This run uses the ASAP7 PDK with modified .lib files. The gates' delay, capacitance and power values were changed, so the results differ from those of the original ASAP7. The other PDK files (.lef, .gds, wire RC) are unchanged.

[config.mk]
export PLATFORM = asap7
export DESIGN_NAME = dram_req_scheduler
export DESIGN_NICKNAME = d
export VERILOG_FILES = /design/src/rtl/dram_sched_pkg.sv /design/src/rtl/sched_fifo.sv /design/src/rtl/dram_req_scheduler.sv
export SDC_FILE = /design/constraint.sdc
export NUM_CORES = 1
export LEC_CHECK = 0
export ABC_AREA = 0
export BC_NLDM_LIB_FILES = /design/modified/asap7sc7p5t_AO_RVT_FF_nldm_211120.lib /design/modified/asap7sc7p5t_INVBUF_RVT_FF_nldm_220122.lib /design/modified/asap7sc7p5t_OA_RVT_FF_nldm_211120.lib /design/modified/asap7sc7p5t_SIMPLE_RVT_FF_nldm_211120.lib /design/modified/asap7sc7p5t_SEQ_RVT_FF_nldm_220123.lib
export CAP_MARGIN = 20
export CORE_UTILIZATION = 52
export CORNER = BC
export CTS_CLUSTER_DIAMETER = 8
export DETAILED_ROUTE_END_ITERATION = 16
export DONT_BUFFER_PORTS = 1
export GPL_ROUTABILITY_DRIVEN = 0
export HOLD_SLACK_MARGIN = 12.0
export PLACE_DENSITY = 0.72
export SETUP_SLACK_MARGIN = 5.0
export SYNTH_ARGS = -nofsm -noshare
export SYNTH_HDL_FRONTEND = slang
export SYNTH_SLANG_ARGS = --single-unit
[constraint.sdc]
# times in ps, capacitances in fF
create_clock -name Clk_32UI -period 510 [get_ports Clk_32UI]
set_clock_uncertainty 20 [all_clocks]
set_input_delay 76.5 -clock Clk_32UI [delete_from_list [all_inputs] [get_ports Clk_32UI]]
set_output_delay 76.5 -clock Clk_32UI [all_outputs]
set_load 5 [all_outputs]
[src/rtl/dram_sched_pkg.sv]
// rtl/dram_sched_pkg.sv - shared sizing constants and request entry type for the DRAM request scheduler
package dram_sched_pkg;

   localparam int FIFO_DEPTH = 16;
   localparam int MAX_OUT    = 32;
   localparam int ADDR_W     = 32;

   typedef struct packed {
      logic [ADDR_W-1:0] addr_k;
      logic [ADDR_W-1:0] addr_l;
   } entry_t;

endpackage

[src/rtl/sched_fifo.sv]
// rtl/sched_fifo.sv - request buffer FIFO with synchronous clear and full/empty/count status
module sched_fifo
   import dram_sched_pkg::*;
#(
   parameter int DEPTH = 16
) (
   input  logic                         clk_i,
   input  logic                         rst_i,
   input  logic                         clr_i,
   input  logic                         wr_en_i,
   input  entry_t                       wr_data_i,
   input  logic                         rd_en_i,
   output entry_t                       rd_data_o,
   output logic                         full_o,
   output logic                         empty_o,
   output logic [$clog2(DEPTH+1)-1:0]   count_o
);

   localparam int AW = (DEPTH > 1) ? $clog2(DEPTH) : 1;
   localparam int CW = $clog2(DEPTH + 1);

   entry_t          mem_q [DEPTH];
   logic [AW-1:0]   wr_ptr_q;
   logic [AW-1:0]   rd_ptr_q;
   logic [CW-1:0]   count_q;

   // Storage is not reset; only pointers and count define validity.
   always_ff @(posedge clk_i) begin
      if (wr_en_i) begin
         mem_q[wr_ptr_q] <= wr_data_i;
      end
   end

   always_ff @(posedge clk_i or posedge rst_i) begin
      if (rst_i) begin
         wr_ptr_q <= '0;
         rd_ptr_q <= '0;
         count_q  <= '0;
      end else if (clr_i) begin
         wr_ptr_q <= '0;
         rd_ptr_q <= '0;
         count_q  <= '0;
      end else begin
         if (wr_en_i) begin
            wr_ptr_q <= wr_ptr_q + AW'(1);
         end
         if (rd_en_i) begin
            rd_ptr_q <= rd_ptr_q + AW'(1);
         end
         if (wr_en_i && !rd_en_i) begin
            count_q <= count_q + CW'(1);
         end else if (rd_en_i && !wr_en_i) begin
            count_q <= count_q - CW'(1);
         end
      end
   end

   assign rd_data_o = mem_q[rd_ptr_q];
   assign full_o    = (count_q == CW'(DEPTH));
   assign empty_o   = (count_q == '0);
   assign count_o   = count_q;

endmodule

[src/rtl/dram_req_scheduler.sv]
// rtl/dram_req_scheduler.sv - buffers datapath DRAM requests and issues them under an outstanding-request credit limit
module dram_req_scheduler #(
   parameter int FIFO_DEPTH = dram_sched_pkg::FIFO_DEPTH,
   parameter int MAX_OUT    = dram_sched_pkg::MAX_OUT
) (
   input  logic                               Clk_32UI,
   input  logic                               reset_BWT_extend,
   input  logic                               req_valid,
   input  logic [dram_sched_pkg::ADDR_W-1:0]  req_addr_k,
   input  logic [dram_sched_pkg::ADDR_W-1:0]  req_addr_l,
   output logic                               req_ready,
   input  logic                               flush,
   output logic                               mem_valid,
   output logic [dram_sched_pkg::ADDR_W-1:0]  mem_addr_k,
   output logic [dram_sched_pkg::ADDR_W-1:0]  mem_addr_l,
   input  logic                               mem_ready,
   input  logic                               rsp_valid,
   output logic [5:0]                         outstanding,
   output logic [15:0]                        drop_cnt,
   output logic                               rsp_err,
   output logic                               idle
);

   import dram_sched_pkg::*;

   localparam int CW = $clog2(FIFO_DEPTH + 1);

   entry_t          req_entry;
   entry_t          fifo_head;
   logic            fifo_full;
   logic            fifo_empty;
   logic [CW-1:0]   fifo_count;

   logic            mem_valid_q, mem_valid_d;
   entry_t          stage_q, stage_d;
   logic [5:0]      outstanding_q, outstanding_d;
   logic [15:0]     drop_cnt_q, drop_cnt_d;
   logic            rsp_err_q, rsp_err_d;

   logic [6:0]      in_use;
   logic            issue;
   logic            can_load;
   logic            pop;
   logic            bypass;
   logic            take;
   logic            push;
   logic            drop;

   assign req_entry = '{addr_k: req_addr_k, addr_l: req_addr_l};

   always_comb begin
      in_use   = {1'b0, outstanding_q} + {6'd0, mem_valid_q};
      // The handshake only counts below MAX_OUT; otherwise the loaded entry waits for a response.
      issue    = mem_valid_q && mem_ready && (outstanding_q < 6'(MAX_OUT));
      can_load = (!mem_valid_q || issue) &&
                 ((in_use < 7'(MAX_OUT)) || ((in_use == 7'(MAX_OUT)) && issue));
      take     = req_valid && !flush;
      pop      = can_load && !fifo_empty && !flush;
      bypass   = can_load && fifo_empty && take;
      push     = take && !bypass && (!fifo_full || pop);
      drop     = take && !bypass && fifo_full && !pop;
   end

   always_comb begin
      mem_valid_d   = mem_valid_q;
      stage_d       = stage_q;
      outstanding_d = outstanding_q;
      drop_cnt_d    = drop_cnt_q;
      rsp_err_d     = rsp_err_q;

      if (pop) begin
         mem_valid_d = 1'b1;
         stage_d     = fifo_head;
      end else if (bypass) begin
         mem_valid_d = 1'b1;
         stage_d     = req_entry;
      end else if (issue) begin
         mem_valid_d = 1'b0;
      end

      if (issue && !rsp_valid) begin
         outstanding_d = outstanding_q + 6'd1;
      end else if (rsp_valid && !issue) begin
         if (outstanding_q != '0) begin
            outstanding_d = outstanding_q - 6'd1;
         end else begin
            rsp_err_d = 1'b1;
         end
      end

      if (drop && (drop_cnt_q != 16'hFFFF)) begin
         drop_cnt_d = drop_cnt_q + 16'd1;
      end
   end

   always_ff @(posedge Clk_32UI or posedge reset_BWT_extend) begin
      if (reset_BWT_extend) begin
         mem_valid_q   <= 1'b0;
         stage_q       <= '0;
         outstanding_q <= '0;
         drop_cnt_q    <= '0;
         rsp_err_q     <= 1'b0;
      end else begin
         mem_valid_q   <= mem_valid_d;
         stage_q       <= stage_d;
         outstanding_q <= outstanding_d;
         drop_cnt_q    <= drop_cnt_d;
         rsp_err_q     <= rsp_err_d;
      end
   end

   sched_fifo #(
      .DEPTH (FIFO_DEPTH)
   ) u_fifo (
      .clk_i     (Clk_32UI),
      .rst_i     (reset_BWT_extend),
      .clr_i     (flush),
      .wr_en_i   (push),
      .wr_data_i (req_entry),
      .rd_en_i   (pop),
      .rd_data_o (fifo_head),
      .full_o    (fifo_full),
      .empty_o   (fifo_empty),
      .count_o   (fifo_count)
   );

   assign req_ready   = (fifo_count != CW'(FIFO_DEPTH));
   assign mem_valid   = mem_valid_q;
   assign mem_addr_k  = stage_q.addr_k;
   assign mem_addr_l  = stage_q.addr_l;
   assign outstanding = outstanding_q;
   assign drop_cnt    = drop_cnt_q;
   assign rsp_err     = rsp_err_q;
   assign idle        = fifo_empty && !mem_valid_q && (outstanding_q == '0);

endmodule

[asap7_excerpts/config.mk]
# From asap7/config.mk (excerpt)
# The design's config.mk overrides what is set with ?=.
export DONT_USE_CELLS          = *x1p*_ASAP7* *xp*_ASAP7*
export DONT_USE_CELLS          += SDF* ICG*
export MIN_ROUTING_LAYER       ?= M2
export MIN_CLK_ROUTING_LAYER   ?= M4
export MAX_ROUTING_LAYER       ?= M7
[asap7_excerpts/tech.lef]
# From asap7/lef/asap7_tech_1x_201209.lef (excerpt)
LAYER M2
  TYPE ROUTING ;
  DIRECTION HORIZONTAL ;
  WIDTH 0.018 ;
  PITCH 0.045 0.036 ;
END M2
LAYER M3
  TYPE ROUTING ;
  DIRECTION VERTICAL ;
  PITCH 0.036 ;
  WIDTH 0.018 ;
END M3
LAYER M4
  TYPE ROUTING ;
  DIRECTION HORIZONTAL ;
  PITCH 0.048 ;
  WIDTH 0.024 ;
END M4
LAYER M5
  TYPE ROUTING ;
  DIRECTION VERTICAL ;
  PITCH 0.048 ;
  WIDTH 0.024 ;
END M5
LAYER M6
  TYPE ROUTING ;
  DIRECTION HORIZONTAL ;
  PITCH 0.064 ;
  WIDTH 0.032 ;
END M6
LAYER M7
  TYPE ROUTING ;
  DIRECTION VERTICAL ;
  PITCH 0.064 ;
  WIDTH 0.032 ;
  TYPE ROUTING ;
  DIRECTION VERTICAL ;
END M7
# From asap7/lef/asap7sc7p5t_28_R_1x_220121a.lef (excerpt)
SITE asap7sc7p5t
  CLASS CORE ;
  SIZE 0.054 BY 0.270 ;
END asap7sc7p5t
[asap7_excerpts/setRC.tcl]
# From asap7/setRC.tcl (excerpt)
# Resistance in kohm and capacitance in fF, per um of wire. Final timing uses extracted values instead.
set_layer_rc -layer M2 -resistance 4.62311E-02 -capacitance 1.84542E-01
set_layer_rc -layer M3 -resistance 3.63251E-02 -capacitance 1.53955E-01
set_layer_rc -layer M4 -resistance 2.03083E-02 -capacitance 1.89434E-01
set_layer_rc -layer M5 -resistance 1.93005E-02 -capacitance 1.71593E-01
set_layer_rc -layer M6 -resistance 1.18619E-02 -capacitance 1.76146E-01
set_layer_rc -layer M7 -resistance 1.25311E-02 -capacitance 1.47030E-01
set_wire_rc -signal -resistance 3.23151E-02 -capacitance 1.73323E-01
set_wire_rc -clock -resistance 5.13971E-02 -capacitance 1.44549E-01
[asap7_excerpts/modified/cells.lib]
/* modified .lib (not the original values) */
/* Excerpt of the modified library that the flow read. It holds, for a selection of cell families,
   the type with the most total area after synthesis of the first run. It also covers part of the
   worst setup path after synthesis of the first run. Some of that path's arcs have their delay
   table, with only the index points near the path's slews and loads. Of an arc's conditions, only
   those that set its delay on the path are kept. The other tables are samples, cut to their first
   index points. Units and nominal conditions, the same in each file, are given once. Other cells,
   attributes and tables are omitted. */
/* /design/modified/asap7sc7p5t_AO_RVT_FF_nldm_211120.lib (modified) */
library (asap7sc7p5t_AO_RVT_FF_nldm_211120) {
  delay_model : table_lookup;
  capacitive_load_unit (1,ff);
  leakage_power_unit : "1pW";
  time_unit : "1ps";
  voltage_unit : "1V";
  input_threshold_pct_fall : 50;
  input_threshold_pct_rise : 50;
  nom_voltage : 0.77;
  output_threshold_pct_fall : 50;
  output_threshold_pct_rise : 50;
  slew_lower_threshold_pct_fall : 10;
  slew_lower_threshold_pct_rise : 10;
  slew_upper_threshold_pct_fall : 90;
  slew_upper_threshold_pct_rise : 90;
  lu_table_template (delay_template_7x7_x1) {
    variable_1 : input_net_transition;
    variable_2 : total_output_net_capacitance;
  }
  power_lut_template (power_template_7x7_x1) {
    variable_1 : input_transition_time;
    variable_2 : total_output_net_capacitance;
  }
  cell (AO21x1_ASAP7_75t_R) {
    area : 0.08748;
    leakage_power () {
      value : 103.339;
    }
    pin (Y) {
      direction : output;
      function : "(A1 * A2) + (B)";
      timing () {
        related_pin : "B";
        timing_sense : positive_unate;
        timing_type : combinational;
        when : "(!A1 * A2)";
        cell_fall (delay_template_7x7_x1) {
          index_1 ("5, 10");
          index_2 ("0.72, 1.44");
          values ( \
            "18.2828, 20.9461", \
            "19.6429, 22.3082" \
          );
        }
      }
      internal_power () {
        related_pin : "B";
        when : "(!A1 * !A2)";
        rise_power (power_template_7x7_x1) {
          index_1 ("5, 10");
          index_2 ("0.72, 1.44");
          values ( \
            "0.100896, 0.105643", \
            "0.0960514, 0.0999572" \
          );
        }
      }
    }
    pin (A1) {
      direction : input;
      capacitance : 0.620008;
      rise_capacitance : 0.620008;
      fall_capacitance : 0.611597;
    }
    pin (A2) {
      direction : input;
      capacitance : 0.634173;
      rise_capacitance : 0.634173;
      fall_capacitance : 0.634001;
    }
    pin (B) {
      direction : input;
      capacitance : 0.634463;
      rise_capacitance : 0.626818;
      fall_capacitance : 0.634463;
    }
  }
}
/* /design/modified/asap7sc7p5t_INVBUF_RVT_FF_nldm_220122.lib (modified) */
library (asap7sc7p5t_INVBUF_RVT_FF_nldm_211120) {
  lu_table_template (delay_template_7x7_x1) {
    variable_1 : input_net_transition;
    variable_2 : total_output_net_capacitance;
  }
  cell (BUFx2_ASAP7_75t_R) {
    area : 0.0729;
    leakage_power () {
      value : 69.5829;
    }
    pin (Y) {
      direction : output;
      function : "A";
      timing () {
        related_pin : "A";
        timing_sense : positive_unate;
        timing_type : combinational;
        cell_rise (delay_template_7x7_x1) {
          index_1 ("5, 10, 20");
          index_2 ("1.44, 2.88");
          values ( \
            "12.448, 14.6914", \
            "13.9437, 16.1814", \
            "16.5945, 18.8182" \
          );
        }
      }
    }
    pin (A) {
      direction : input;
      capacitance : 0.519338;
      rise_capacitance : 0.519338;
      fall_capacitance : 0.519035;
    }
  }
  cell (INVx1_ASAP7_75t_R) {
    area : 0.04374;
    leakage_power () {
      value : 40.4441;
    }
    pin (Y) {
      direction : output;
      function : "!A";
      timing () {
        related_pin : "A";
        timing_sense : negative_unate;
        timing_type : combinational;
        cell_rise (delay_template_7x7_x1) {
          index_1 ("10, 20, 40, 80");
          index_2 ("2.88, 5.76, 11.52");
          values ( \
            "19.3858, 31.0892, 54.315", \
            "24.7544, 36.464, 59.616", \
            "33.0187, 47.1372, 70.6563", \
            "44.4459, 63.4531, 91.928" \
          );
        }
      }
    }
    pin (A) {
      direction : input;
      capacitance : 0.567484;
      rise_capacitance : 0.567453;
      fall_capacitance : 0.567484;
    }
  }
}
/* /design/modified/asap7sc7p5t_OA_RVT_FF_nldm_211120.lib (modified) */
library (asap7sc7p5t_OA_RVT_FF_nldm_211120) {
  lu_table_template (delay_template_7x7_x1) {
    variable_1 : input_net_transition;
    variable_2 : total_output_net_capacitance;
  }
  power_lut_template (power_template_7x7_x1) {
    variable_1 : input_transition_time;
    variable_2 : total_output_net_capacitance;
  }
  cell (OA211x2_ASAP7_75t_R) {
    area : 0.11664;
    leakage_power () {
      value : 112.067;
    }
    pin (Y) {
      direction : output;
      function : "(A1 * B * C) + (A2 * B * C)";
      internal_power () {
        related_pin : "C";
        when : "(!A1 * A2 * B)";
        rise_power (power_template_7x7_x1) {
          index_1 ("5, 10");
          index_2 ("1.44, 2.88, 5.76");
          values ( \
            "0.28057, 0.287905, 0.299194", \
            "0.277968, 0.285055, 0.296441" \
          );
        }
      }
    }
    pin (A1) {
      direction : input;
      capacitance : 0.432933;
      rise_capacitance : 0.429311;
      fall_capacitance : 0.432933;
    }
    pin (A2) {
      direction : input;
      capacitance : 0.456335;
      rise_capacitance : 0.456054;
      fall_capacitance : 0.456335;
    }
    pin (B) {
      direction : input;
      capacitance : 0.349614;
      rise_capacitance : 0.349614;
      fall_capacitance : 0.344233;
    }
    pin (C) {
      direction : input;
      capacitance : 0.357809;
      rise_capacitance : 0.357809;
      fall_capacitance : 0.351314;
    }
  }
  cell (OA21x2_ASAP7_75t_R) {
    area : 0.10206;
    pin (Y) {
      direction : output;
      function : "(A1 * B) + (A2 * B)";
      timing () {
        related_pin : "A2";
        timing_sense : positive_unate;
        timing_type : combinational;
        cell_rise (delay_template_7x7_x1) {
          index_1 ("20, 40, 80, 160");
          index_2 ("1.44, 2.88, 5.76");
          values ( \
            "18.1597, 20.5401, 24.6461", \
            "21.6657, 24.1083, 28.2786", \
            "26.3096, 28.7926, 32.9752", \
            "32.0761, 34.7788, 39.0821" \
          );
        }
      }
    }
    pin (A1) {
      direction : input;
      capacitance : 0.494686;
      rise_capacitance : 0.488096;
      fall_capacitance : 0.494686;
    }
    pin (A2) {
      direction : input;
      capacitance : 0.518792;
      rise_capacitance : 0.518792;
      fall_capacitance : 0.518737;
    }
    pin (B) {
      direction : input;
      capacitance : 0.509057;
      rise_capacitance : 0.509057;
      fall_capacitance : 0.503402;
    }
  }
}
/* /design/modified/asap7sc7p5t_SIMPLE_RVT_FF_nldm_211120.lib (modified) */
library (asap7sc7p5t_SIMPLE_RVT_FF_nldm_250407) {
  lu_table_template (delay_template_7x7) {
    variable_1 : input_net_transition;
    variable_2 : total_output_net_capacitance;
  }
  cell (AND2x2_ASAP7_75t_R) {
    area : 0.08748;
    pin (Y) {
      direction : output;
      function : "(A * B)";
      timing () {
        related_pin : "B";
        timing_sense : positive_unate;
        timing_type : combinational;
        cell_fall (delay_template_7x7) {
          index_1 ("10, 20, 40, 80");
          index_2 ("1.44, 2.88");
          values ( \
            "13.8586, 15.8553", \
            "16.7049, 18.688", \
            "20.9858, 23.0943", \
            "27.0382, 29.3103" \
          );
        }
      }
    }
    pin (A) {
      direction : input;
      capacitance : 0.441111;
      rise_capacitance : 0.441111;
      fall_capacitance : 0.432304;
    }
    pin (B) {
      direction : input;
      capacitance : 0.450069;
      rise_capacitance : 0.449388;
      fall_capacitance : 0.450069;
    }
  }
  cell (AND3x1_ASAP7_75t_R) {
    area : 0.08748;
    cell_leakage_power : 79.9581;
    leakage_power () {
      value : 79.9581;
    }
    pin (Y) {
      direction : output;
      function : "(A * B * C)";
    }
    pin (A) {
      direction : input;
      capacitance : 0.509591;
      rise_capacitance : 0.508889;
      fall_capacitance : 0.509591;
    }
    pin (B) {
      direction : input;
      capacitance : 0.477709;
      rise_capacitance : 0.477709;
      fall_capacitance : 0.468995;
    }
    pin (C) {
      direction : input;
      capacitance : 0.503425;
      rise_capacitance : 0.503425;
      fall_capacitance : 0.494113;
    }
  }
  cell (FAx1_ASAP7_75t_R) {
    area : 0.20412;
    cell_leakage_power : 191.968;
    leakage_power () {
      value : 191.968;
    }
    pin (CON) {
      direction : output;
      function : "(!A * !B) + (!A * !CI) + (!B * !CI)";
      timing () {
        related_pin : "B";
        timing_sense : negative_unate;
        timing_type : combinational;
        when : "(A * !CI)";
        cell_fall (delay_template_7x7) {
          index_1 ("20, 40, 80, 160");
          index_2 ("0.72, 1.44, 2.88");
          values ( \
            "14.8168, 17.5945, 22.9649", \
            "18.5483, 22.1415, 28.3047", \
            "23.273, 27.9659, 36.0156", \
            "29.209, 35.2173, 45.8171" \
          );
        }
      }
    }
    pin (SN) {
      direction : output;
      function : "(A * B * !CI) + (A * !B * CI) + (!A * B * CI) + (!A * !B * !CI)";
    }
    pin (A) {
      direction : input;
      capacitance : 1.67549;
      rise_capacitance : 1.67549;
      fall_capacitance : 1.67395;
    }
    pin (B) {
      direction : input;
      capacitance : 1.83842;
      rise_capacitance : 1.83574;
      fall_capacitance : 1.83842;
    }
    pin (CI) {
      direction : input;
      capacitance : 1.35406;
      rise_capacitance : 1.35221;
      fall_capacitance : 1.35406;
    }
  }
  cell (NAND2x1_ASAP7_75t_R) {
    area : 0.08748;
    cell_leakage_power : 80.3251;
    leakage_power () {
      value : 80.3251;
    }
    pin (Y) {
      direction : output;
      function : "(!A) + (!B)";
      timing () {
        related_pin : "A";
        timing_sense : negative_unate;
        timing_type : combinational;
        cell_fall (delay_template_7x7) {
          index_1 ("10, 20");
          index_2 ("1.44, 2.88");
          values ( \
            "10.7315, 14.6275", \
            "12.5134, 16.9603" \
          );
        }
      }
    }
    pin (A) {
      direction : input;
      capacitance : 1.19767;
      rise_capacitance : 1.19767;
      fall_capacitance : 1.16029;
    }
    pin (B) {
      direction : input;
      capacitance : 1.19941;
      rise_capacitance : 1.19762;
      fall_capacitance : 1.19941;
    }
  }
  cell (NOR2x1_ASAP7_75t_R) {
    area : 0.08748;
    cell_leakage_power : 64.2221;
    leakage_power () {
      value : 64.2221;
    }
    pin (Y) {
      direction : output;
      function : "(!A * !B)";
      timing () {
        related_pin : "A";
        timing_sense : negative_unate;
        timing_type : combinational;
        cell_rise (delay_template_7x7) {
          index_1 ("5, 10");
          index_2 ("0.72, 1.44");
          values ( \
            "5.97205, 7.63477", \
            "7.04476, 8.76055" \
          );
        }
      }
    }
    pin (A) {
      direction : input;
      capacitance : 0.795291;
      rise_capacitance : 0.768508;
      fall_capacitance : 0.795291;
    }
    pin (B) {
      direction : input;
      capacitance : 0.806059;
      rise_capacitance : 0.806059;
      fall_capacitance : 0.804628;
    }
  }
  cell (OR3x1_ASAP7_75t_R) {
    area : 0.08748;
    cell_leakage_power : 49.5086;
    leakage_power () {
      value : 49.5086;
    }
    pin (Y) {
      direction : output;
      function : "(A) + (B) + (C)";
    }
    pin (A) {
      direction : input;
      capacitance : 0.594862;
      rise_capacitance : 0.594862;
      fall_capacitance : 0.593745;
    }
    pin (B) {
      direction : input;
      capacitance : 0.558;
      rise_capacitance : 0.547329;
      fall_capacitance : 0.558;
    }
    pin (C) {
      direction : input;
      capacitance : 0.588104;
      rise_capacitance : 0.576178;
      fall_capacitance : 0.588104;
    }
  }
  cell (OR4x1_ASAP7_75t_R) {
    area : 0.10206;
    pin (Y) {
      direction : output;
      function : "(A) + (B) + (C) + (D)";
      timing () {
        related_pin : "D";
        timing_sense : positive_unate;
        timing_type : combinational;
        cell_fall (delay_template_7x7) {
          index_1 ("5, 10, 20");
          index_2 ("0.72, 1.44");
          values ( \
            "39.9995, 44.5175", \
            "41.2477, 45.7624", \
            "43.6124, 48.1395" \
          );
        }
      }
    }
    pin (A) {
      direction : input;
      capacitance : 0.597806;
      rise_capacitance : 0.597806;
      fall_capacitance : 0.596396;
    }
    pin (B) {
      direction : input;
      capacitance : 0.558417;
      rise_capacitance : 0.547951;
      fall_capacitance : 0.558417;
    }
    pin (C) {
      direction : input;
      capacitance : 0.557224;
      rise_capacitance : 0.545696;
      fall_capacitance : 0.557224;
    }
    pin (D) {
      direction : input;
      capacitance : 0.573703;
      rise_capacitance : 0.56117;
      fall_capacitance : 0.573703;
    }
  }
  cell (TIEHIx1_ASAP7_75t_R) {
    area : 0.04374;
    cell_leakage_power : 0.761064;
    leakage_power () {
      value : 0.761064;
    }
    pin (H) {
      direction : output;
      function : "1";
    }
  }
  cell (XNOR2x1_ASAP7_75t_R) {
    area : 0.17496;
    pin (Y) {
      direction : output;
      function : "(A * B) + (!A * !B)";
      timing () {
        related_pin : "A";
        timing_sense : positive_unate;
        timing_type : combinational;
        when : "B";
        cell_rise (delay_template_7x7) {
          index_1 ("20, 40, 80");
          index_2 ("2.88, 5.76");
          values ( \
            "33.9773, 40.5107", \
            "39.7497, 46.3846", \
            "47.5763, 54.2711" \
          );
        }
      }
    }
    pin (A) {
      direction : input;
      capacitance : 1.27773;
      rise_capacitance : 1.2438;
      fall_capacitance : 1.27773;
    }
    pin (B) {
      direction : input;
      capacitance : 1.29142;
      rise_capacitance : 1.28056;
      fall_capacitance : 1.29142;
    }
  }
  cell (XNOR2x2_ASAP7_75t_R) {
    area : 0.16038;
    cell_leakage_power : 106.512;
    leakage_power () {
      value : 106.512;
    }
    pin (Y) {
      direction : output;
      function : "(A * B) + (!A * !B)";
    }
    pin (A) {
      direction : input;
      capacitance : 0.822502;
      rise_capacitance : 0.817631;
      fall_capacitance : 0.822502;
    }
    pin (B) {
      direction : input;
      capacitance : 0.770898;
      rise_capacitance : 0.770898;
      fall_capacitance : 0.697845;
    }
  }
}
/* /design/modified/asap7sc7p5t_SEQ_RVT_FF_nldm_220123.lib (modified) */
library (asap7sc7p5t_SEQ_RVT_FF_nldm_220123) {
  lu_table_template (delay_template_7x7) {
    variable_1 : input_net_transition;
    variable_2 : total_output_net_capacitance;
  }
  power_lut_template (passive_power_template_7x1) {
    variable_1 : input_transition_time;
  }
  cell (DFFASRHQNx1_ASAP7_75t_R) {
    area : 0.37908;
    pin (QN) {
      direction : output;
      function : "IQN";
      timing () {
        related_pin : "CLK";
        timing_sense : non_unate;
        timing_type : rising_edge;
        cell_fall (delay_template_7x7) {
          index_1 ("5, 10, 20");
          index_2 ("0.72, 1.44, 2.88");
          values ( \
            "47.1139, 52.1685, 60.316", \
            "49.0904, 54.1515, 62.2999", \
            "52.7053, 57.7583, 65.9178" \
          );
        }
      }
    }
    pin (CLK) {
      direction : input;
      capacitance : 0.412585;
      rise_capacitance : 0.412585;
      fall_capacitance : 0.412426;
    }
    pin (D) {
      direction : input;
      capacitance : 0.511212;
      rise_capacitance : 0.511212;
      fall_capacitance : 0.508819;
    }
    pin (RESETN) {
      direction : input;
      capacitance : 0.658385;
      rise_capacitance : 0.658385;
      fall_capacitance : 0.656248;
    }
    pin (SETN) {
      direction : input;
      capacitance : 0.954857;
      rise_capacitance : 0.95293;
      fall_capacitance : 0.954857;
    }
    ff (IQN,IQNN) {
      clear : "!SETN";
      clocked_on : "CLK";
      next_state : "!D";
      preset : "!RESETN";
    }
  }
  cell (DFFHQNx1_ASAP7_75t_R) {
    area : 0.2916;
    leakage_power () {
      value : 116.037;
    }
    pin (QN) {
      direction : output;
      function : "IQN";
    }
    pin (CLK) {
      direction : input;
      capacitance : 0.428048;
      rise_capacitance : 0.424308;
      fall_capacitance : 0.428048;
      internal_power () {
        when : "(!D * !QN)";
        fall_power (passive_power_template_7x1) {
          index_1 ("5, 10, 20");
          values ( \
            "0.59125, 0.586477, 0.58223" \
          );
        }
      }
    }
    pin (D) {
      direction : input;
      capacitance : 0.509507;
      rise_capacitance : 0.509507;
      fall_capacitance : 0.50779;
    }
    ff (IQN,IQNN) {
      clocked_on : "CLK";
      next_state : "!D";
    }
  }
}
(results with the modified .lib)
## After elaboration in Yosys (flattened, before gate mapping)

Memories as Yosys holds them, arrays and structs flattened.
Cells that the tools add are included.

- Bits in registers: 101
- Memory bits (writable): 1,024
- Word-level logic and storage cells: 87
- Memories: 1
- Output and inout bits: 90
- Input port bits: 70

- Reduce and logical (&&, ||, !) cells: 44
- Bitwise operators: 2
- $lt $le $gt $ge: 2
- Equality and inequality tests: 4
- Add/sub/neg operators: 8
- Multiplexer cells: 17

Memory list:

| name | words | width | read ports | clocked after memory_dff | write ports | RTL line | source |
|---|---|---|---|---|---|---|---|
| u_fifo.mem_q | 16 | 64 | 1 | 0 | 1 | sched_fifo.sv:22 | `entry_t mem_q [DEPTH];` |

Operators with widths:

| cell | count |
|---|---|
| $mux 64 | 2 |
| $logic_and 1x1->1 | 20 |
| $mux 6 | 3 |
| $add 16x1->16 const B | 1 |
| $mux 4 | 4 |
| $ne 16x16->1 const B | 1 |
| $mux 5 | 3 |
| $reduce_bool 2->1 | 5 |
| $logic_not 1->1 | 9 |
| $add 4x1->4 const B | 2 |
| $add 6x1->7 | 1 |
| $eq 7x6->1 const B | 1 |
| $lt 7x6->1 const B | 1 |
| $add 6x1->6 const B | 1 |
| $logic_not 6->1 | 1 |
| $lt 6x6->1 const B | 1 |
| $reduce_bool 3->1 | 2 |
| $reduce_bool 6->1 | 1 |
| $sub 6x1->6 const B | 1 |
| $add 5x1->5 const B | 1 |
| $eq 5x5->1 const B | 1 |
| $logic_not 5->1 | 1 |
| $mux 1 | 5 |
| $ne 5x5->1 const B | 1 |
| other kinds (5) | 8 |

## Longest topological paths before layout

Gate-level depths: netlist of the first run.

- Word-level depth: 15
- Mapped depth: 12
- Gate-level depth less buffers: 11

## By module

A second synthesis of the first run with hierarchy kept.

- Cells, all modules: 5,897
- Area total of the unflattened synthesis: 753.669 um2

Modules (own cells, without submodules):

| module | area each (um2) | times used | cells an instance | seq. area each (um2) |
|---|---|---|---|---|
| sched_fifo | 682.388 | 1 | 5,392 | 303.526 |
| dram_req_scheduler | 71.282 | 1 | 505 | 33.359 |

## Worst setup path after synthesis of the first run

OpenSTA, ideal clock, no wires.

- Kind: register to register
- From: reg u_fifo.count_q[4], in the netlist u_fifo.count_o[4]
- To: reg u_fifo.count_q[3], in the netlist u_fifo.count_o[3]
- Slack: 141.6 ps
- Path buffers: 0
- Period minus slack after synthesis: 368.4 ps
- Arrival: 339.3 ps
- Required time: 480.9 ps
- Library setup time: 9.1 ps
- Cell stages (with the launch flop): 12
- Cell sequence: DFFASRHQNx1 > INVx1 > XNOR2x1 > OA21x2 > NAND2x1 > FAx1 > FAx1 > AND2x2 > OA211x2 > OA211x2 > AO21x1 > OR4x1

- Longest elaborated chain between the ends: 9
- Elaborated cells between the ends (all ways): 19
- Those cells by class: eq/ne (1); mux (2); reduce/logical (16)

RTL lines:

| item | RTL line | source |
|---|---|---|
| start: declaration | sched_fifo.sv:25 | `logic [CW-1:0] count_q;` |
| start signal: assignment | sched_fifo.sv:51 | `count_q <= count_q + CW'(1);` |
| start signal: assignment | sched_fifo.sv:53 | `count_q <= count_q - CW'(1);` |
| $logic_not 5->1 | sched_fifo.sv:60 | `assign empty_o = (count_q == '0);` |
| $logic_and 1x1->1 or $logic_not 1->1 (tied branches) | dram_req_scheduler.sv:59, dram_req_scheduler.sv:58 |  |
| $logic_and 1x1->1, on equally long branches | dram_req_scheduler.sv:59, dram_req_scheduler.sv:58 |  |
| $logic_not 1->1 or $logic_and 1x1->1 (tied branches) | dram_req_scheduler.sv:60, dram_req_scheduler.sv:58 |  |
| $logic_and 1x1->1 or $logic_or 1x1->1 (tied branches) | dram_req_scheduler.sv:60 | `push = take && !bypass && (!fifo_full \|\| pop);` |
| $logic_and 1x1->1 | dram_req_scheduler.sv:60 |  |
| $logic_and 1x1->1 or $logic_not 1->1 (tied branches) | sched_fifo.sv:50, sched_fifo.sv:52 |  |
| $mux 5 or $logic_and 1x1->1 (tied branches) | sched_fifo.sv:50, sched_fifo.sv:52 |  |
| $mux 5 or $reduce_bool 3->1 (tied branches) | n/a |  |

Several ways; a longest one is shown, not always the timed one.
A chain may end at the register's enable or synchronous reset.

## Worst setup path after layout of the first run

- From: reg outstanding_q[5], in the netlist outstanding[5]
- To: mem u_fifo.mem_q[13][52] (netlist name)

- Longest elaborated chain between the ends: 12
- Elaborated cells between the ends (all ways): 19
- Those cells by class: add/sub (1); order compare (2); eq/ne (1); mux (2); reduce/logical (13)

RTL lines:

| item | RTL line | source |
|---|---|---|
| start: declaration | dram_req_scheduler.sv:36 | `logic [5:0] outstanding_q, outstanding_d;` |
| start signal: assignment | dram_req_scheduler.sv:106 | `outstanding_q <= outstanding_d;` |
| parallel branches: the longest is 4 deep, another holds $add 6x1->7 | n/a |  |
| $logic_and 1x1->1 (*) | dram_req_scheduler.sv:55 | `can_load = (!mem_valid_q \|\| issue) &&` |
| $logic_and 1x1->1 (2 in a row) | dram_req_scheduler.sv:59 | `bypass = can_load && fifo_empty && take;` |
| $logic_not 1->1 | dram_req_scheduler.sv:60 |  |
| $logic_and 1x1->1 | dram_req_scheduler.sv:60 |  |
| $logic_and 1x1->1 (*) | dram_req_scheduler.sv:60 |  |
| $mux 1 (*) | sched_fifo.sv:29 | `if (wr_en_i) begin` |
| $mux 1 (not written as such) (*) | sched_fifo.sv:30 | `mem_q[wr_ptr_q] <= wr_data_i;` |
| end: declaration | sched_fifo.sv:22 |  |

Mark *: on every way between the ends.

## The excerpt's cells in the synthesized netlist of the first run

Cells by type:

| cell type | count | area (um2) |
|---|---|---|
| DFFHQNx1 | 1,024 | 298.598 |
| AO21x1 | 843 | 73.746 |
| OA211x2 | 520 | 60.653 |
| AND3x1 | 567 | 49.601 |
| INVx1 | 1,048 | 45.840 |
| NAND2x1 | 521 | 45.577 |
| DFFASRHQNx1 | 101 | 38.287 |
| BUFx2 | 438 | 31.930 |
| OR3x1 | 273 | 23.882 |
| NOR2x1 | 75 | 6.561 |
| XNOR2x2 | 16 | 2.566 |
| AND2x2 | 13 | 1.137 |
| OA21x2 | 9 | 0.919 |
| FAx1 | 4 | 0.816 |
| OR4x1 | 8 | 0.816 |
| XNOR2x1 | 1 | 0.175 |
| TIEHIx1 | 1 | 0.044 |
| other types (27) | 965 | 115.342 |
| total | 6,427 | 796.491 |

## Worst setup path after synthesis of the first run, arc by arc

OpenSTA, ideal clock, no wires.

- Kind: register to register
- Clock arrival at the launching flip-flop: 0.0 ps

Arcs:

| cell type | pins | edges | input slew (ps) | output load (fF) | cell delay (ps) | arrival at the output (ps) |
|---|---|---|---|---|---|---|
| DFFASRHQNx1 | CLK->QN | rise->fall | 0.0 | 1.96 | 53.1 | 53.1 |
| INVx1 | A->Y | fall->rise | 28.2 | 3.37 | 30.3 | 83.5 |
| XNOR2x1 | A->Y | rise->rise | 40.1 | 4.12 | 42.6 | 126.1 |
| OA21x2 | A2->Y | rise->rise | 54.3 | 3.71 | 27.0 | 153.1 |
| NAND2x1 | A->Y | rise->fall | 15.2 | 1.92 | 13.1 | 166.1 |
| FAx1 | CI->CON | fall->rise | 19.5 | 2.89 | 26.5 | 192.6 |
| FAx1 | B->CON | rise->fall | 43.6 | 2.04 | 25.3 | 217.9 |
| AND2x2 | B->Y | fall->fall | 31.6 | 0.34 | 17.6 | 235.5 |
| OA211x2 | B->Y | fall->fall | 5.4 | 0.34 | 22.1 | 257.6 |
| OA211x2 | B->Y | fall->fall | 8.0 | 0.63 | 23.4 | 281.0 |
| AO21x1 | B->Y | fall->fall | 8.7 | 0.57 | 18.7 | 299.8 |
| OR4x1 | D->Y | fall->fall | 8.5 | 0.51 | 39.5 | 339.3 |

- Arrival: 339.3 ps
- Required time: 480.9 ps
- Slack: 141.6 ps

(results with the modified .lib)
==> impl_metrics.ini, run 1 <==
[outcome]
status = completed

[worst_setup_path]
cp.required_ps = 555
crit_path_max_fanout = 70
rrSetupSlack_ps = 63
cp.arrival_ps = 492
cp_num_buf_inv = 3
path_cells = OA21x2 -> XNOR2x1 -> OA211x2 -> BUFx6f -> BUFx6f -> AOI21x1 -> AO21x1 -> BUFx2
crit_family = compound AO/OA/AOI/OAI gates
cp-end-kind = flop
slowest_stage = DFFASRHQNx1
start_kind = flop
r2r-start = outstanding[5]
worst_path_largest_cell_delay_ps = 86
critPathKind = reg2reg
cp_common_cell = BUFx6f
r2r_end = u_fifo.mem_q[13][52]
reg2reg_depth = 8

[drt]
drt-initial-drc-count = 1553
m4_length_um = 2480
ant_nets = 0
vias = 57820
m3_length_um = 9520
avgRoutedWirePerCell_um = 2.87
first_pass_iters = 4
finalWirelength_um = 19400
drc_errors = 0
wl_m2_um = 7110
via_per_inst = 8.55

[placement]
io_buffer_count = 0
place_area_um2 = 771
dp_hpwl_um = 10300

[clock_tree]
cts_hold_buffers = 243
clockBufferDepth = 3
insertion_delay_ps = 78
cts_buffers = 74
cts.clk_slew.worst_paths_ps = 14
cts_resized = 0
cts_tree = built
htreeDepth = 3
clock_sinks = 1125
cts_setup_buffers = 0
root_buffer = BUFx8

[synth]
netlist_area_um2 = 796
synth_top_area_frac = 0.375
synth_area_per_cell_um2 = 0.124
syn_inst = 6427
synth-async-reset-ratio = 0.0898
ys_ff_latch = 1125
synth_top_cells_by_area = DFFHQNx1, AO21x1, OA211x2, AND3x1, AOI21x1
yosysSeqAreaShare = 0.423
yosysTopAreaCell = DFFHQNx1
ys_warn_count = 1
synthFlopType = DFFHQNx1
ys_types = 44

[grt]
gr-total-overflow = 0
grt_pass1_vias = 50240
track_usage = 0.134
grt_pass1_wl_um = 28800
grt_max_degree = 180

[worst_hold_path]
holdPathStages = 3
hp-class = in2reg
hold_start = req_addr_k[6]
whs_endpoint = u_fifo.mem_q[15][38]

[job]
max_cap_violations = 0

[layout]
utilization = 0.542
syn_to_final_growth_pct = 3.47
n_fill_cell = 7619
num-nets-final = 6418
post-route-cell-area_um2 = 824
diodes = 0
drive_gt1_frac = 0.211

[die]
io_pins = 160
die_w_um = 41.1
core_um2 = 1520
die-height_um = 41.1
rows = 144
start_util = 0.524
die_area_um2 = 1690

[timing]
rsz0062_at_grt = no
finalCriticalPeriod_ps = 447
hold_viol = 0
finalSetupTns_ps = 0
setup_viol = 0
fmax_ghz = 2.24
min_period_over_period = 0.877
relSlewSlack = 0.143
drv_slew = 0
tightest_slew_ps = 274

[power_and_ir_drop]
p_leak_nw = 543
power_mw = 7.60
ir_worst_vdd_mv = 3.12
p_per_area_nw_per_um2 = 9230
where the power goes:
| group | switching, mW | total [mW] | internal, mW |
|---|---|---|---|
| Clock | 1.25 | 2.48 | 1.23 |
| Combinational | 0.845 | 1.71 | 0.861 |
| Sequential | 0.259 | 3.42 | 3.16 |
worst max-delay path by stage:
stage                      startpoint                   end  slack, ps  cells past startpoint
floorplan           u_fifo.count_o[4]     u_fifo.count_o[3]        142                     11
global placement                flush   u_fifo.mem_q[4][13]        103                      6
detailed placement              flush   u_fifo.mem_q[6][49]        103                      6
CTS                    outstanding[5]  u_fifo.mem_q[13][52]         96                      8
global route           outstanding[5]  u_fifo.mem_q[13][52]         53                      8
finish                 outstanding[5]  u_fifo.mem_q[13][52]         63                      8
state kept, by name (all words and copies together) (netlist names), 4 cells and up:
register / count
u_fifo.mem_q: 1024
mem_addr_k: 32
mem_addr_l: 32
drop_cnt: 16
outstanding: 6
u_fifo.count_o: 5
u_fifo.rd_ptr_q: 4
u_fifo.wr_ptr_q: 4
worst min-delay path: stages:
cell	delay [ps]
BUFx2	10
BUFx2	22
AO21x1	25
kinds of logic after synthesis:
| kind of cell | share of synthesized area |
|---|---|
| XOR/XNOR | 0.00364 |
| buffers and inverters | 0.126 |
| adder cells (fa/ha/maj) | 0.00103 |
| flip-flops | 0.423 |
| AO/OA/AOI/OAI | 0.280 |
| other | 0.0000549 |
| AND/OR/NAND/NOR | 0.166 |
cell usage in the layout, fill, tap and decap left out, types with 64 or more instances in the layout:
cell type    count
INVx1         1045
DFFHQNx1      1024
AO21x1         843
AND3x1         561
OA211x2        520
NAND2x1        520
AOI21x1        410
OR3x1          273
BUFx2          257
AO21x2         194
DFFASRHQNx1    101
TIEHIx1        101
NOR2x1          74
BUFx3           71
BUFx16f         67
AO33x2          64
AO221x1         64
routing by layer:
| layer | GRT usage | share of wire |
|---|---|---|
| M6 | 0 | 0.00031 |
| M5 | 0.0182 | 0.017 |
| M7 | 0 | 0 |
| M2 | 0.329 | 0.37 |
| M3 | 0.275 | 0.49 |
| M4 | 0.0267 | 0.13 |
layout make-up:
| type | count | area (um2) | share of cell area |
|---|---|---|---|
| Multi-Input combinational cell | 3631 | 360 | 0.437 |
| Inverter | 1051 | 46.1 | 0.0560 |
| Sequential cell | 1125 | 337 | 0.409 |
| Tap cell | 361 | 10.5 | 0.0128 |
| Clock buffer | 96 | 25.5 | 0.0309 |
| Timing Repair Buffer | 360 | 30.6 | 0.0371 |
| Clock inverter | 41 | 10.3 | 0.0125 |
| Tie cell | 101 | 4.42 | 0.00536 |
metrics by stage:
step	hold slack (ps)	setup WS, ps	instances
2_1_floorplan	31.4	142	6527
3_3_place_gp	32.9	103	6385
3_5_place_dp	34.1	103	6385
4_1_cts	12.2	96.3	6765
5_1_grt	14.2	53.2	6766
6_report	20.6	62.9	6766
cells in the mapped netlist, drive strengths merged (2+ instances only):
master and n:
NOR2 75, AOI21 410, XNOR2 17, OR3 274, FA 4, AO21 1037, NAND2 530, AND5 3
AND4 7, DFFHQN 1024, OA211 520, NAND3 3, AND2 18, DFFASRHQN 101, INV 1051, OA21 9
OR5 2, AO221 64, AO33 64, OAI21 9, OR2 3, OA31 2, AND3 567, BUF 619
OR4 9
(Power assumes the default switching activity.)
==> run 2, diff against run 1 <==
--- a/config.mk
+++ b/config.mk
@@ -19,4 +19,6 @@
 export SETUP_SLACK_MARGIN = 5.0
 export SYNTH_ARGS = -nofsm -noshare
 export SYNTH_HDL_FRONTEND = slang
+export SYNTH_HIERARCHICAL = 1
+export SYNTH_MINIMUM_KEEP_SIZE = 0
 export SYNTH_SLANG_ARGS = --single-unit
(results with the modified .lib)
==> impl_metrics.ini, run 2 <==
[power_and_ir_drop]
power_frac_seq = 0.378
pwr-share-clk = 0.261
switching_share = 0.308
p_int_mw = 6.52
switchingPower_mw = 2.90
power_mw = 9.42
ir_worst_vdd_mv = 6.18
p_leak_nw = 542
p_per_area_nw_per_um2 = 11900
p_comb_frac = 0.361

[synth]
yosysSeqAreaShare = 0.447
netlist_area_um2 = 754
synth_area_per_cell_um2 = 0.128
synthFlopType = DFFHQNx1
syn_inst = 5897
synth_top_cells_by_area = DFFHQNx1, NOR2x1, AO21x1, NAND2x1, OA211x2
synth-async-reset-ratio = 0.0898
ys_warn_count = 33
synth_top_area_frac = 0.396
ys_types = 39
yosysMostFrequentCell = DFFHQNx1
ys_ff_latch = 1125
yosysTopAreaCell = DFFHQNx1
synthTopCellsByCount = DFFHQNx1, NOR2x1, AO21x1, NAND2x1, INVx1

[clock_tree]
cts_tree = built
htreeDepth = 3
cts_setup_buffers = 0
root_buffer = BUFx8
cts_buffers = 71
cts.clk_slew.worst_paths_ps = 14
clock_sinks = 1125
clockBufferDepth = 3
insertion_delay_ps = 77

[timing]
drv_slew = 22
finalSetupTns_ps = 0
hold_viol = 0
tightest_slew_ps = 323
timing.final.ws_setup_ps = 46.4
fmax_ghz = 2.16
min_period_over_period = 0.909
rsz0062_at_grt = no
setup_viol = 0
finalCriticalPeriod_ps = 464
relSlewSlack = -0.00992

[layout]
multi_input_area_um2 = 351
utilization = 0.552
largest-register = u_fifo/mem_q
largest_reg_flops = 1024
syn_to_final_growth_pct = 5.31
diodes = 0
area.sequential_um2 = 337
mostFrequentLayoutCell = DFFHQNx1
num-nets-final = 5942
drive_gt1_frac = 0.250
layout_common_cells = DFFHQNx1, NOR2x1, AO21x1
n_fill_cell = 7149

[drt]
drt-initial-drc-count = 1503
finalWirelength_um = 15600
first_pass_iters = 4
vias = 49355
drc_errors = 0
ant_nets = 0
via_per_inst = 7.86
avgRoutedWirePerCell_um = 2.49

[worst_setup_path]
cp.required_ps = 553
r2r-start = u_fifo/count_o[3]
start_kind = flop
crit_path_max_fanout = 69
cp-end-kind = flop
reg2reg_depth = 11
cp.arrival_ps = 507
crit_path_start = u_fifo/count_o[3]
critPathKind = reg2reg

[die]
rows = 140
die_area_um2 = 1610
start_util = 0.524
core_um2 = 1440
die_w_um = 40.1
io_pins = 160
die-height_um = 40.1

[placement]
io_buffer_count = 0
dp_hpwl_um = 8880
pre_cts_slack_ps = 70.1

[outcome]
status = finished, violations left
violations = max-slew violations

[worst_hold_path]
hp-class = in2reg
holdPathStages = 3
hold_start = req_addr_k[12]

[grt]
track_usage = 0.113
grt_pass1_vias = 43678
grt_pass1_wl_um = 23700
grt_max_degree = 203
gr-total-overflow = 0

[job]
max_cap_violations = 0
-- run 2: cell types whose count changed in the layout (fill, tap and decap cells not counted), sizes merged, moves of 188 or more --
cell,previous run,this run
AND3,567,18
AOI21,410,7
INV,1067,647
NOR2,75,905
OA21,9,197
OR3,274,12
-- run 2: stage by stage --
step,cells,area [um2],hold slack [ps]
finish,6279,794,18.9
global route,6279,794,14.2
CTS,6278,793,12.2
detailed placement,5918,742,31.0
global placement,5918,742,29.2
floorplan,5996,758,26.5
-- run 2: timing repair --
item                                   4_1_cts  5_1_grt
endpoints found under the hold margin     1148        0
gates resized for setup                      0        0
hold buffers                               228        0
-- run 2: routing by layer --
metal / routed length [um] / track usage
M7: 0 / 0
M6: 0 / 0
M5: 241 / 0.0158
M4: 1300 / 0.0174
M3: 7620 / 0.232
M2: 6460 / 0.283
-- run 2: power groups by stage --
stage / clock network, mW / registers [mW] / logic, mW
after floorplan: 0 / 3.60 / 2.97
after global placement: 0 / 3.65 / 3.24
after detailed placement: 0 / 3.65 / 3.25
after CTS: 2.47 / 3.57 / 3.38
after global routing: 2.57 / 3.59 / 3.52
final: 2.45 / 3.57 / 3.40
-- run 2: path summary, 6_finish.rpt --
| kind | end | slack, ps |
|---|---|---|
| max in group asynchronous | mem_addr_l[7] | 397 |
| min in group asynchronous | mem_addr_k[22] | 25 |
| min reg2reg | drop_cnt[15] | 31 |
| min | u_fifo/mem_q[13][44] | 19 |
| max | u_fifo/mem_q[14][6] | 46 |
| max reg2reg | u_fifo/mem_q[14][6] | 46 |
-- run 2: logic make-up (layout without fill, tap and decap cells) --
kind of cell,Yosys count,count (layout),share of synthesized area
buffers and inverters,1154,1086,0.0899
adder cells (fa/ha/maj),3,3,0.000813
AND/OR/NAND/NOR,1770,1770,0.207
AO/OA/AOI/OAI,1826,1826,0.251
XOR/XNOR,17,17,0.00377
flip-flops,1125,1125,0.447
other,2,101,0.000116
-- run 2: worst max-delay path: stages, from the launching register on --
cell         delay [ps]
DFFASRHQNx1          72
AND5x2               30
INVx1                13
AND2x2               14
AO21x1               13
AND3x1               48
NAND2x1              27
OR4x2                69
BUFx6f               26
NAND2x1              33
OA21x2               18
BUFx2                13
-- run 2: final cells by class --
cell class	count	share of cell area
Tie cell	101	0.00557
Clock inverter	36	0.0100
Timing Repair Buffer	325	0.0367
Inverter	629	0.0348
Sequential cell	1125	0.424
Multi-Input combinational cell	3616	0.442
Clock buffer	96	0.0335
Tap cell	351	0.0129
